### config.mk
export PLATFORM = ihp-sg13g2
export DESIGN_NAME = quad_encoder_velocity
export DESIGN_NICKNAME = d
export VERILOG_FILES = /design/src/rtl/quad_encoder_velocity.sv
export SDC_FILE = /design/constraint.sdc
export NUM_CORES = 1
export LEC_CHECK = 0
export BUFFER_PORTS_ARGS = -buffer_cell sg13g2_buf_2
export CAP_MARGIN = 10
export CELL_PAD_IN_SITES_DETAIL_PLACEMENT = 1
export CELL_PAD_IN_SITES_GLOBAL_PLACEMENT = 1
export CORE_MARGIN = 20
export CORE_UTILIZATION = 44
export CTS_CLUSTER_DIAMETER = 200
export DETAILED_ROUTE_END_ITERATION = 7
export HOLD_SLACK_MARGIN = 0.1
export PLACE_DENSITY_LB_ADDON = 0.1
export SLEW_MARGIN = 20
export SYNTH_ARGS = -nofsm -noshare
export SYNTH_HDL_FRONTEND = slang
export SYNTH_SLANG_ARGS = --single-unit
### constraint.sdc
create_clock -name CLK100MHZ -period 2.2 [get_ports CLK100MHZ]
set_input_delay 0.55 -clock CLK100MHZ [delete_from_list [all_inputs] [get_ports CLK100MHZ]]
set_output_delay 0.55 -clock CLK100MHZ [all_outputs]
set_load 0.05 [all_outputs]
### src/rtl/quad_encoder_velocity.sv
// Quadrature encoder front end: 2-FF sync, optional glitch filter, x4 decode,
// position counter and windowed velocity. Define QENC_FILTER_EN to include the glitch filter.
module quad_encoder_velocity #(
    parameter int FILTER_LEN    = 4,
    parameter int SAMPLE_CYCLES = 100000,
    parameter int POS_W         = 32,
    parameter int VEL_W         = 16
) (
    input  logic                    CLK100MHZ,
    input  logic                    RESET,
    input  logic                    enc_a,
    input  logic                    enc_b,
    input  logic                    clr_pos,
    input  logic                    err_clr,
    output logic signed [POS_W-1:0] position,
    output logic signed [VEL_W-1:0] velocity,
    output logic                    vel_valid,
    output logic                    dir,
    output logic                    enc_err
);

`ifdef QENC_FILTER_EN
    localparam int FILTER_ON = 1;
`else
    localparam int FILTER_ON = 0;
`endif
    // Decoder stays unarmed until the first real input level has propagated to prev_state.
    localparam int ARM_CYCLES = 3 + FILTER_LEN * FILTER_ON;
    localparam int ARM_W      = $clog2(ARM_CYCLES + 1);
    localparam int WIN_W      = $clog2(SAMPLE_CYCLES);

    localparam logic signed [POS_W-1:0] VEL_MAX = {{(POS_W-VEL_W+1){1'b0}}, {(VEL_W-1){1'b1}}};
    localparam logic signed [POS_W-1:0] VEL_MIN = {{(POS_W-VEL_W+1){1'b1}}, {(VEL_W-1){1'b0}}};

    logic [1:0]             sync1;
    logic [1:0]             sync2;
    logic [1:0]             filt;
    logic [1:0]             prev_state;
    logic [ARM_W-1:0]       arm_cnt;
    logic                   armed;
    logic [WIN_W-1:0]       win_cnt;
    logic                   win_last;
    logic signed [POS_W-1:0] delta;
    logic signed [POS_W-1:0] delta_next;
    logic signed [POS_W-1:0] step_val;
    logic signed [VEL_W-1:0] vel_sat;
    logic                   is_fwd;
    logic                   is_rev;
    logic                   is_ill;
    logic                   step_fwd;
    logic                   step_rev;
    logic                   step_ill;

    // NOTE: sequential state uses non-blocking assignments so every register
    // samples the pre-edge value of its source, which is what makes the 2-FF chain two stages.
    always_ff @(posedge CLK100MHZ) begin
        if (RESET) begin
            sync1 <= '0;
            sync2 <= '0;
        end else begin
            sync1 <= {enc_a, enc_b};
            sync2 <= sync1;
        end
    end

`ifdef QENC_FILTER_EN
    localparam logic [7:0] CNT_LAST = 8'(FILTER_LEN - 1);
    logic [7:0] filt_cnt [2];

    // NOTE: the tiny per-bit counter array is reset explicitly; unlike a RAM it
    // must start from a known value or the first filtered edge time is undefined.
    always_ff @(posedge CLK100MHZ) begin
        if (RESET) begin
            filt        <= '0;
            filt_cnt[0] <= '0;
            filt_cnt[1] <= '0;
        end else begin
            for (int i = 0; i < 2; i++) begin
                if (sync2[i] == filt[i]) begin
                    filt_cnt[i] <= '0;
                end else if (filt_cnt[i] == CNT_LAST) begin
                    filt[i]     <= sync2[i];
                    filt_cnt[i] <= '0;
                end else begin
                    filt_cnt[i] <= filt_cnt[i] + 8'd1;
                end
            end
        end
    end
`else
    assign filt = sync2;
`endif

    always_ff @(posedge CLK100MHZ) begin
        if (RESET) begin
            arm_cnt    <= '0;
            armed      <= 1'b0;
            prev_state <= '0;
        end else begin
            prev_state <= filt;
            if (!armed) begin
                arm_cnt <= arm_cnt + 1'b1;
                if (arm_cnt == ARM_W'(ARM_CYCLES - 1)) armed <= 1'b1;
            end
        end
    end

    // NOTE: every output of this block gets a default first, so no path leaves
    // a value held over from a previous evaluation (no latch).
    always_comb begin
        is_fwd = 1'b0;
        is_rev = 1'b0;
        is_ill = 1'b0;
        case ({prev_state, filt})
            4'b00_10, 4'b10_11, 4'b11_01, 4'b01_00: is_fwd = 1'b1;
            4'b00_01, 4'b01_11, 4'b11_10, 4'b10_00: is_rev = 1'b1;
            4'b00_11, 4'b11_00, 4'b01_10, 4'b10_01: is_ill = 1'b1;
            default: ;
        endcase
    end

    assign step_fwd = armed & is_fwd;
    assign step_rev = armed & is_rev;
    assign step_ill = armed & is_ill;
    assign step_val = step_fwd ? POS_W'(1) : (step_rev ? '1 : '0);

    assign win_last   = (win_cnt == WIN_W'(SAMPLE_CYCLES - 1));
    assign delta_next = delta + step_val;

    always_comb begin
        vel_sat = delta_next[VEL_W-1:0];
        if (delta_next > VEL_MAX)      vel_sat = VEL_MAX[VEL_W-1:0];
        else if (delta_next < VEL_MIN) vel_sat = VEL_MIN[VEL_W-1:0];
    end

    always_ff @(posedge CLK100MHZ) begin
        if (RESET) begin
            position  <= '0;
            velocity  <= '0;
            vel_valid <= 1'b0;
            dir       <= 1'b0;
            enc_err   <= 1'b0;
            win_cnt   <= '0;
            delta     <= '0;
        end else begin
            vel_valid <= win_last;
            if (win_last) begin
                win_cnt  <= '0;
                delta    <= '0;
                velocity <= vel_sat;
            end else begin
                win_cnt <= win_cnt + 1'b1;
                delta   <= delta_next;
            end

            if (clr_pos) position <= '0;
            else         position <= position + step_val;

            if (step_fwd || step_rev) dir <= step_fwd;

            // A fresh illegal transition outranks a same-cycle clear request.
            if (step_ill)     enc_err <= 1'b1;
            else if (err_clr) enc_err <= 1'b0;
        end
    end

endmodule

==> results.txt, run 1 <==
Setup Total Neg Slack - -2.05 ns
Largest net degree at the start of global routing - 17
Clock tree skew after final layout - 0.00397 ns
IO Pins - 57
N_taps - 0
RSZ-0062 raised after global routing - true
Final hold vios - 0
Iteration-0 DRC Markers - 295
Synth cell types - 35
Final #Nets - 1186
Die W - 214 um
Worst setup SP type - flop
Core Rows - 45
Seq/Total Area, Yosys - 0.403
Hold WS - 0.272 ns
Congestion Overflow GR - 0
Port bufs - 56
DR WL Metal4 - 549 um
Largest area contributor in the netlist - dfrbpq_1
CTS tree - done
Worst-skew pair later-pin latency - 0.31 ns
Max frequency - 424 MHz
Number of antenna violations at the first check in global routing - 0
Setup WS pre-CTS - -0.163 ns
Design Area, Final - 16200 um2
CP Max Fanout - 8
H-Tree Depth - 4
DR WL Metal3 - 13.3 mm
Vias in the first global route - 7335
Final core utilization - 0.550
Status - complete, but fails checks
Placed Area - 15100 um2
Req. time, crit path - 2.36 ns
YS warnings - 1
Failing checks - fanout limit, setup timing
Core area - 29500 um2
Pins over their fanout limit - 1
Period utilization - 1.07
Number of buffers created by CTS - 17
Leak - 791 nW
CP endpoint kind - flop
Worst hold path class - reg -> reg
Slew headroom - 0.835
Slew Limit Fails - 0
Pre-antenna DRT Iters - 4
Max Cap Violations - 0
Routed WL per cell - 25.4 um
Placed cells - 1139
Power per cell area - 325 nW/um2
Final setup viols - 15
Gpl congestion - 0.487
Final WL - 30.0 mm
Clock Sinks - 109
GRT Overall Usage - 0.0896
Critical Path AT - 2.52 ns
Post-Syn Area - 13300 um2
Post-route ant nets - 0
Die height - 214 um
Synthesis-stage register bit count - 109
Fillers - 2097
Fin cells - 1181
Total die area - 45600 um2
Crit path time final - 2.36 ns
Synth cell count leaders - nor2_1 (120), dfrbpq_1 (109), nand2_1 (69), xnor2_1 (63), a21oi_1 (55)
Initial Util - 0.450
Slew @ Worst Pin - 0.414 ns
Detailed-route via count - 6786
Max clock buf depth - 2
Worst-path clk slew - 0.03 ns
Design Power - 5.26 mW
Most frequent cell after synthesis - nor2_1
Syn_area_per_cell - 14.8 um2
Dpl hpwl - 23.7 mm
Share of Yosys cell area claimed by the top area cell type - 0.403
Vias per cell - 5.75
Kind of critical path - reg -> reg
Metal2 WL - 16.2 mm
Hold-fix buffers, CTS - 0
Global-route wire length before repair - 47.4 mm
Dominant synthesized flop cell - dfrbpq_1
Drc violations - 0
Syn-to-layout area delta - 22.4%
# diodes - 0
Top post-synthesis cells by area - dfrbpq_1 (40%), xnor2_1 (6.9%), nor2_1 (6.6%)
Setup ws final - -0.159 ns
Layout cell share with drive strength beyond 1 - 0.114
Root Buffer - buf_8
Worst vdd ir - 0.00689 V
Cells after synthesis - 894
-- cell usage in the layout (no fill, tap or decap), drive strengths merged, types with 7 or more instances in the layout --
cell type and instances:
buf 261, nor2 120, tiehi 109, dfrbpq 109, nand2 70, xnor2 63
a21oi 58, and2 43, nand3 39, nor3 33, xor2 32, nor4 30
o21ai 27, nand4 22, inv 22, mux2 21, nor2b 16, a221oi 16
nand2b 16, and3 15, and4 12, a22oi 10, or2 10, a21o 8
or4 7, nand3b 7
-- worst paths after layout --
check	slack [ns]	cells after the start	from	end
worst max-delay path	-0.16	14	filt[0]$_SDFF_PP0_	velocity[8]$_SDFFE_PP0P_
worst min register to register	0.27	1	sync1[0]$_SDFF_PP0_	filt[0]$_SDFF_PP0_
worst max register to register	-0.16	14	filt[0]$_SDFF_PP0_	velocity[8]$_SDFFE_PP0P_
worst min-delay path	0.27	1	sync1[0]$_SDFF_PP0_	filt[0]$_SDFF_PP0_
-- layout make-up --
| cell class | instances | area, um2 | area share |
|---|---|---|---|
| Sequential cell | 109 | 5340 | 0.329 |
| Multi-Input combinational cell | 680 | 7100 | 0.438 |
| Inverter | 19 | 103 | 0.00638 |
| Tie cell | 109 | 791 | 0.0488 |
| Timing Repair Buffer | 244 | 2110 | 0.130 |
| Clock buffer | 17 | 749 | 0.0462 |
| Clock inverter | 3 | 16.3 | 0.00101 |
-- repair_timing --
| item | in CTS | in global routing |
|---|---|---|
| resized for setup | 17 | 9 |
| pin swaps | 11 | 19 |
| setup buffers | 12 | 10 |
| setup endpoints to repair | 15 | 28 |
-- logic make-up after synthesis --
| kind of cell | after synthesis | share of synthesized area |
|---|---|---|
| other | 1 | 0.000548 |
| AO/OA/AOI/OAI | 119 | 0.0928 |
| AND/OR/NAND/NOR | 445 | 0.305 |
| multiplexers | 21 | 0.0288 |
| XOR/XNOR | 95 | 0.104 |
| flip-flops | 109 | 0.403 |
| buffers and inverters | 104 | 0.0659 |
-- power breakdown --
part,internal [mW],total (mW),switching (mW)
Clock,1.09,1.68,0.584
Combinational,0.338,0.792,0.454
Sequential,2.76,2.79,0.0371
-- worst max-delay path, cell delays in order, from the launching register on --
cell and delay, ns:
dfrbpq_1 0.19, xor2_1 0.16, buf_1 0.11, nand3_1 0.10, buf_4 0.11, mux2_1 0.14
or4_1 0.26, buf_8 0.11, mux2_1 0.13, xor2_1 0.12, or4_1 0.18, nor4_2 0.21
nand2_2 0.14, buf_8 0.12, a221oi_1 0.13
-- state kept, by name, summed over array words and instances, names as in the netlist --
signal and cells:
delta 32, prev_state 2, armed 1, dir 1, filt 2, sync1 2, enc_err 1, arm_cnt 2
vel_valid 1, win_cnt 17, position 32, velocity 16
-- per-layer routing --
layer | vias to the layer above | part of all wire | global-route usage
Metal1 | 3596 | - | -
Metal2 | 3088 | 0.54 | 0.223
Metal3 | 100 | 0.44 | 0.143
Metal4 | 2 | 0.018 | 0.000392
Metal5 | - | 0.00010 | 0
(Power assumes the default switching activity.)
==> inputs of run 2 (changes only) <==
ABC_AREA = 1   (was default)
CORE_UTILIZATION = 43   (was 44)
==> results.txt, run 2 <==
Slew @ Worst Pin - 0.444 ns (was 0.414 ns)
Hold path cells - 1 (unchanged)
Syn-to-layout area delta - 38.7% (was 22.4%)
Most frequent cells in the layout - buf_1 (331), nand2_2 (147), inv_1 (132) (was buf_1 (150), nor2_1 (118), tiehi (109))
CP dominant cell by count - buf_1
Kind of critical path - reg -> reg (unchanged)
Vias per cell - 5.21 (was 5.75)
Failing checks - fanout limit, setup timing (unchanged)
Share of Yosys cell area claimed by the top area cell type - 0.411 (was 0.403)
Vias in the first global route - 8000 (was 7335)
Multi-input gate area - 6720 um2 (was 7100 um2)
Detailed-route via count - 7830 (was 6786)
Max clock buf depth - 2 (unchanged)
Pins over their fanout limit - 1 (unchanged)
Fillers - 2204 (was 2097)
Iteration-0 DRC Markers - 370 (was 295)
Delay of the slowest cell on the worst path - 0.20 ns (was 0.26 ns)
Reg2Reg Setup Slack - -1.29 ns (was -0.16 ns)
Final core utilization - 0.611 (was 0.550)
Seq/Total Area, Yosys - 0.411 (was 0.403)
Slew Limit Fails - 0 (unchanged)
Most frequent cell after synthesis - inv_1 (was nor2_1)
Die W - 214 um (about the same)
Clock tree skew after final layout - 0.00618 ns (was 0.00397 ns)
Final setup viols - 61 (was 15)
Syn_area_per_cell - 13.5 um2 (was 14.8 um2)
Port bufs - 56 (unchanged)
Design Power - 5.04 mW (was 5.26 mW)
Leak - 638 nW (was 791 nW)
N_taps - 0 (unchanged)
Pre-antenna DRT Iters - 4 (unchanged)
Core Rows - 45 (unchanged)
Largest area contributor in the netlist - dfrbpq_1 (unchanged)
IO Pins - 57 (unchanged)
Drc violations - 0 (unchanged)
Die height - 214 um (about the same)
Number of antenna violations at the first check in global routing - 0 (unchanged)
Clock Sinks - 109 (unchanged)
Worst-path clk slew - 0.03 ns (about the same)
Global-route wire length before repair - 51.8 mm (was 47.4 mm)
Worst vdd ir - 0.0114 V (was 0.00689 V)
Synth cell count leaders - inv_1 (138), nor2_1 (131), nand2_1 (118), dfrbpq_1 (109), nand2_2 (98) (was nor2_1 (120), dfrbpq_1 (109), nand2_1 (69), xnor2_1 (63), a21oi_1 (55))
Hold-fix buffers, CTS - 0 (unchanged)
Cells after synthesis - 964 (was 894)
Dominant synthesized flop cell - dfrbpq_1 (unchanged)
Final hold vios - 0 (unchanged)
Gpl congestion - 0.481 (was 0.487)
Worst r2r src - prev_state[0]$_SDFF_PP0_ (was filt[0]$_SDFF_PP0_)
CP Max Fanout - 4 (was 8)
Worst hold endpoint - filt[1]$_SDFF_PP0_ (was filt[0]$_SDFF_PP0_)
Worst hold path class - reg -> reg (unchanged)
Final #Nets - 1495 (was 1186)
Min-delay src - sync1[1]$_SDFF_PP0_ (was sync1[0]$_SDFF_PP0_)
Layout cell share with drive strength beyond 1 - 0.214 (was 0.114)
Largest net degree at the start of global routing - 17 (unchanged)
Root Buffer - buf_8 (unchanged)
FF/Latch Area - 5350 um2 (was 5340 um2)
Top Registers - delta (32), position (32), win_cnt (17) (unchanged)
Number of buffers created by CTS - 17 (unchanged)
Status - complete, but fails checks (unchanged)
Worst r2r dst - velocity[2]$_SDFFE_PP0P_ (was velocity[8]$_SDFFE_PP0P_)
YS warnings - 1 (unchanged)
Power per cell area - 280 nW/um2 (was 325 nW/um2)
Total die area - 45700 um2 (was 45600 um2)
CTS tree - done (unchanged)
CP endpoint kind - flop (unchanged)
RSZ-0062 raised after global routing - true (unchanged)
# diodes - 0 (unchanged)
Crit path time final - 3.49 ns (was 2.36 ns)
Worst-skew pair later-pin latency - 0.31 ns (about the same)
Most common cell after layout, fill and taps aside - buf_1 (unchanged)
Final WL - 34.8 mm (was 30.0 mm)
Setup ws final - -1.29 ns (was -0.159 ns)
Synthesis-stage register bit count - 109 (unchanged)
Max Cap Violations - 0 (unchanged)
Slowest cell on crit path - dfrbpq_1 (was or4_1)
Req. time, crit path - 2.39 ns (was 2.36 ns)
GRT Overall Usage - 0.0970 (was 0.0896)
Worst setup SP type - flop (unchanged)
H-Tree Depth - 4 (unchanged)
Synth cell types - 31 (was 35)
Slew headroom - 0.823 (was 0.835)
Congestion Overflow GR - 0 (unchanged)
Critical Path AT - 3.68 ns (was 2.52 ns)
Post-Syn Area - 13000 um2 (was 13300 um2)
Initial Util - 0.441 (was 0.450)
Routed WL per cell - 23.1 um (was 25.4 um)
Top post-synthesis cells by area - dfrbpq_1 (41%), nand2_2 (8.2%), xnor2_1 (7.6%) (was dfrbpq_1 (40%), xnor2_1 (6.9%), nor2_1 (6.6%))
FF-to-FF path depth - 38 (was 14)
Dpl hpwl - 21.8 mm (was 23.7 mm)
Period utilization - 1.59 (was 1.07)
Post-route ant nets - 0 (unchanged)
Core area - 29500 um2 (unchanged)
Max frequency - 286 MHz (was 424 MHz)
[run 2: changes by cell type after synthesis, sizes merged, moves of 12 or more]
cell	delta
nor2	+14
o21ai	+35
nor4	-28
buf	-56
and3	-14
nand2	+146
and4	-12
nand4	-19
mux2	-21
xor2	-23
a221oi	-14
inv	+121
and2	-16
[run 2: area by class of cell]
class	instances	area share
Multi-Input combinational cell	685	0.373
Sequential cell	109	0.297
Inverter	140	0.0434
Tie cell	109	0.0439
Timing Repair Buffer	427	0.196
Clock inverter	3	0.000906
Clock buffer	29	0.0464
[run 2: report_power, final]
group          total, mW  internal [mW]  switching [mW]
clock               1.80           1.16           0.642
sequential          2.74           2.73          0.0152
combinational      0.502          0.216           0.286
total               5.04           4.10           0.944
[run 2: how the worst max path moves through the flow]
stage / to / slack (ns) / from / depth (start not counted)
6_report: velocity[2]$_SDFFE_PP0P_ / -1.29 / prev_state[0]$_SDFF_PP0_ / 38
2_1_floorplan: velocity[10]$_SDFFE_PP0P_ / -0.29 / prev_state[0]$_SDFF_PP0_ / 32
4_1_cts: velocity[0]$_SDFFE_PP0P_ / -0.62 / filt[0]$_SDFF_PP0_ / 32
3_3_place_gp: velocity[10]$_SDFFE_PP0P_ / -0.55 / filt[1]$_SDFF_PP0_ / 31
3_5_place_dp: velocity[10]$_SDFFE_PP0P_ / -0.67 / prev_state[0]$_SDFF_PP0_ / 31
5_1_grt: velocity[2]$_SDFFE_PP0P_ / -1.49 / prev_state[0]$_SDFF_PP0_ / 38
[run 2: through the flow]
| step | instance area, um2 | hold slack, ns | cells | TNS [ns] | worst slack, ns |
|---|---|---|---|---|---|
| floorplan | 13800 | 0.246 | 1072 | -5.20 | -0.291 |
| global placement | 15700 | 0.250 | 1341 | -13.31 | -0.555 |
| detailed placement | 15700 | 0.253 | 1341 | -16.18 | -0.670 |
| CTS | 17400 | 0.262 | 1481 | -18.73 | -0.620 |
| global route | 18000 | 0.269 | 1502 | -46.47 | -1.49 |
| finish | 18000 | 0.263 | 1502 | -35.06 | -1.29 |
[run 2: kinds of logic after synthesis]
kind of cell,count (synthesis),share of synthesized area
xor gates and xnor gates,77,0.0860
and+or+nand+nor,476,0.314
AOI/OAI and AO/OA,132,0.0949
DFF,109,0.411
other,1,0.000558
buffers and inverters,169,0.0941
[run 2: worst max-delay path: cells and delay by family (launching register included)]
kind / cells / cell delay [ns]
buffers and inverters: 28 / 2.15
AND/OR/NAND/NOR: 7 / 0.56
XOR/XNOR: 2 / 0.37
flip-flops: 1 / 0.20
AO/OA/AOI/OAI: 1 / 0.11
[run 2: routing by layer]
layer / wire, um / share of wire / track usage / vias up
Metal1: - / - / - / 4024
Metal2: 20100 / 0.58 / 0.265 / 3590
Metal3: 13100 / 0.38 / 0.136 / 213
Metal4: 1570 / 0.045 / 0.00264 / 3
Metal5: 25 / 0.00072 / 0 / -
[run 2: timing repair]
action	CTS	global route
pin swaps	23	47
setup endpoints to repair	45	66
resized for setup	19	104
setup buffers	111	95
==> inputs of run 3 (changes only) <==
==> constraint.sdc (replaced) <==
create_clock -name CLK100MHZ -period 2.2 [get_ports CLK100MHZ]
set_input_delay 0.44 -clock CLK100MHZ [delete_from_list [all_inputs] [get_ports CLK100MHZ]]
set_output_delay 0.44 -clock CLK100MHZ [all_outputs]
set_load 0.05 [all_outputs]
==> results.txt, run 3 (synthesized netlist as in run 2, its figures left out) <==
Die W - 214 um (unchanged)
Power per cell area - 279 nW/um2 (was 280 nW/um2)
Failing checks - fanout limit, setup timing (unchanged)
Most frequent cells in the layout - buf_1 (304), nand2_2 (146), inv_1 (135) (was buf_1 (331), nand2_2 (147), inv_1 (132))
Final WL - 31.2 mm (was 34.8 mm)
DR WL Metal4 - 734 um (was 1.57 mm)
Hold path cells - 1 (unchanged)
GRT Overall Usage - 0.0878 (was 0.0970)
Max frequency - 334 MHz (was 286 MHz)
Clock Sinks - 109 (unchanged)
CP dominant cell by count - buf_1 (unchanged)
DR WL Metal3 - 12.0 mm (was 13.1 mm)
Final setup viols - 52 (was 61)
Initial Util - 0.441 (unchanged)
Root Buffer - buf_8 (unchanged)
# diodes - 0 (unchanged)
Slowest cell on crit path - dfrbpq_2 (was dfrbpq_1)
Reg2Reg Setup Slack - -0.80 ns (was -1.29 ns)
Port bufs - 56 (unchanged)
Pins over their fanout limit - 1 (unchanged)
CP endpoint kind - flop (unchanged)
Iteration-0 DRC Markers - 260 (was 370)
Crit path time final - 3.00 ns (was 3.49 ns)
Worst-skew pair later-pin latency - 0.30 ns (was 0.31 ns)
Gpl congestion - 0.478 (was 0.481)
Hold-fix buffers, CTS - 0 (unchanged)
Leak - 660 nW (was 638 nW)
Period utilization - 1.36 (was 1.59)
Most common cell after layout, fill and taps aside - buf_1 (unchanged)
Core Rows - 45 (unchanged)
Fillers - 2228 (was 2204)
Critical Path AT - 3.18 ns (was 3.68 ns)
Design Area, Final - 17600 um2 (was 18000 um2)
Clock tree skew after final layout - 0.00549 ns (was 0.00618 ns)
Vias in the first global route - 7565 (was 8000)
Die height - 214 um (unchanged)
FF-to-FF path depth - 34 (was 38)
Global-route wire length before repair - 47.0 mm (was 51.8 mm)
Kind of critical path - reg -> reg (unchanged)
Max Cap Violations - 0 (unchanged)
IO Pins - 57 (unchanged)
Core area - 29500 um2 (unchanged)
Number of buffers created by CTS - 17 (unchanged)
Final hold vios - 0 (unchanged)
Worst-path clk slew - 0.03 ns (about the same)
Worst r2r dst - position[2]$_SDFF_PP0_ (was velocity[2]$_SDFFE_PP0P_)
H-Tree Depth - 4 (unchanged)
Total die area - 45700 um2 (unchanged)
Status - complete, but fails checks (unchanged)
Worst setup SP type - flop (unchanged)
Detailed-route via count - 7268 (was 7830)
Top Registers - delta (32), position (32), win_cnt (17) (unchanged)
Delay of the slowest cell on the worst path - 0.20 ns (about the same)
CTS tree - done (unchanged)
Slew @ Worst Pin - 0.361 ns (was 0.444 ns)
Worst r2r src - prev_state[1]$_SDFF_PP0_ (was prev_state[0]$_SDFF_PP0_)
Slew Limit Fails - 0 (unchanged)
Drc violations - 0 (unchanged)
Syn-to-layout area delta - 35.6% (was 38.7%)
N_taps - 0 (unchanged)
Vias per cell - 4.94 (was 5.21)
Worst vdd ir - 0.00914 V (was 0.0114 V)
CP Max Fanout - 4 (unchanged)
Metal2 WL - 18.4 mm (was 20.1 mm)
Dpl hpwl - 21.7 mm (was 21.8 mm)
Layout cell share with drive strength beyond 1 - 0.212 (was 0.214)
Worst hold path class - reg -> reg (unchanged)
Largest net degree at the start of global routing - 17 (unchanged)
CP startpoint - prev_state[1]$_SDFF_PP0_ (was prev_state[0]$_SDFF_PP0_)
Setup ws final - -0.796 ns (was -1.29 ns)
FF/Latch Area - 5350 um2 (unchanged)
Routed WL per cell - 21.2 um (was 23.1 um)
Post-route ant nets - 0 (unchanged)
Multi-input gate area - 6720 um2 (about the same)
Setup Total Neg Slack - -23.64 ns (was -35.06 ns)
Congestion Overflow GR - 0 (unchanged)
Req. time, crit path - 2.38 ns (was 2.39 ns)
RSZ-0062 raised after global routing - true (unchanged)
Worst hold endpoint - filt[0]$_SDFF_PP0_ (was filt[1]$_SDFF_PP0_)
Max clock buf depth - 2 (unchanged)
Pre-antenna DRT Iters - 4 (unchanged)
Slew headroom - 0.856 (was 0.823)
Placed Area - 15700 um2 (about the same)
Number of antenna violations at the first check in global routing - 0 (unchanged)
Min-delay src - sync1[0]$_SDFF_PP0_ (was sync1[1]$_SDFF_PP0_)
Final #Nets - 1463 (was 1495)
[run 3: changes by cell type in the layout (fill, tap and decap cells not counted), moves of 3 or more]
cell   delta
buf_4     -3
buf_1    -27
buf_8     -9
buf_2     +7
inv_2     -3
inv_1     +3
[run 3: per-stage QoR]
step                power, mW  worst slack (ns)   util  cells  hold slack (ns)
global route             5.09             -1.01  0.598   1470            0.260
global placement         3.14            -0.550  0.532   1339            0.251
finish                   4.91            -0.796  0.598   1470            0.257
CTS                      4.92            -0.596  0.582   1445            0.261
detailed placement       3.15            -0.664  0.532   1339            0.252
floorplan                3.04            -0.291      -   1072            0.246
[run 3: worst max-delay path: cells and delay by family (launching register included)]
kind | cells | cell delay (ns)
xor+xnor | 1 | 0.13
buf+inv | 25 | 1.80
flops | 1 | 0.20
compound gates | 1 | 0.13
simple gates | 7 | 0.60
[run 3: layout make-up]
type,count,area share
clock inverters,3,0.000926
inverters,140,0.0441
tie cells,109,0.0449
multi-input cells,685,0.381
clock buffers,29,0.0475
flip-flops and latches,109,0.303
repair buffers,395,0.178
[run 3: how the worst max path moves through the flow]
stage                                      to  slack (ns)  depth (start not counted)
detailed placement   velocity[8]$_SDFFE_PP0P_       -0.66                         32
global route        velocity[12]$_SDFFE_PP0P_       -1.01                         34
floorplan           velocity[10]$_SDFFE_PP0P_       -0.29                         32
CTS                  velocity[8]$_SDFFE_PP0P_       -0.60                         34
finish                 position[2]$_SDFF_PP0_       -0.80                         34
global placement    velocity[10]$_SDFFE_PP0P_       -0.55                         32
[run 3: per-layer routing]
metal,global-route usage,up-vias,share of wire
Metal5,0,-,0.00067
Metal3,0.124,91,0.38
Metal1,-,3959,-
Metal4,0.00146,2,0.024
Metal2,0.239,3216,0.59
[run 3: what timing repair did]
item,4_1_cts,5_1_grt
pin swaps,17,49
setup buffers,76,70
gates resized for setup,22,90
setup endpoints to repair,43,65
gates cloned,0,0
[run 3: power by group]
group	internal, mW	switching, mW	total [mW]
sequential	2.73	0.0139	2.74
clock	1.15	0.605	1.76
combinational	0.162	0.251	0.413
total	4.04	0.869	4.91
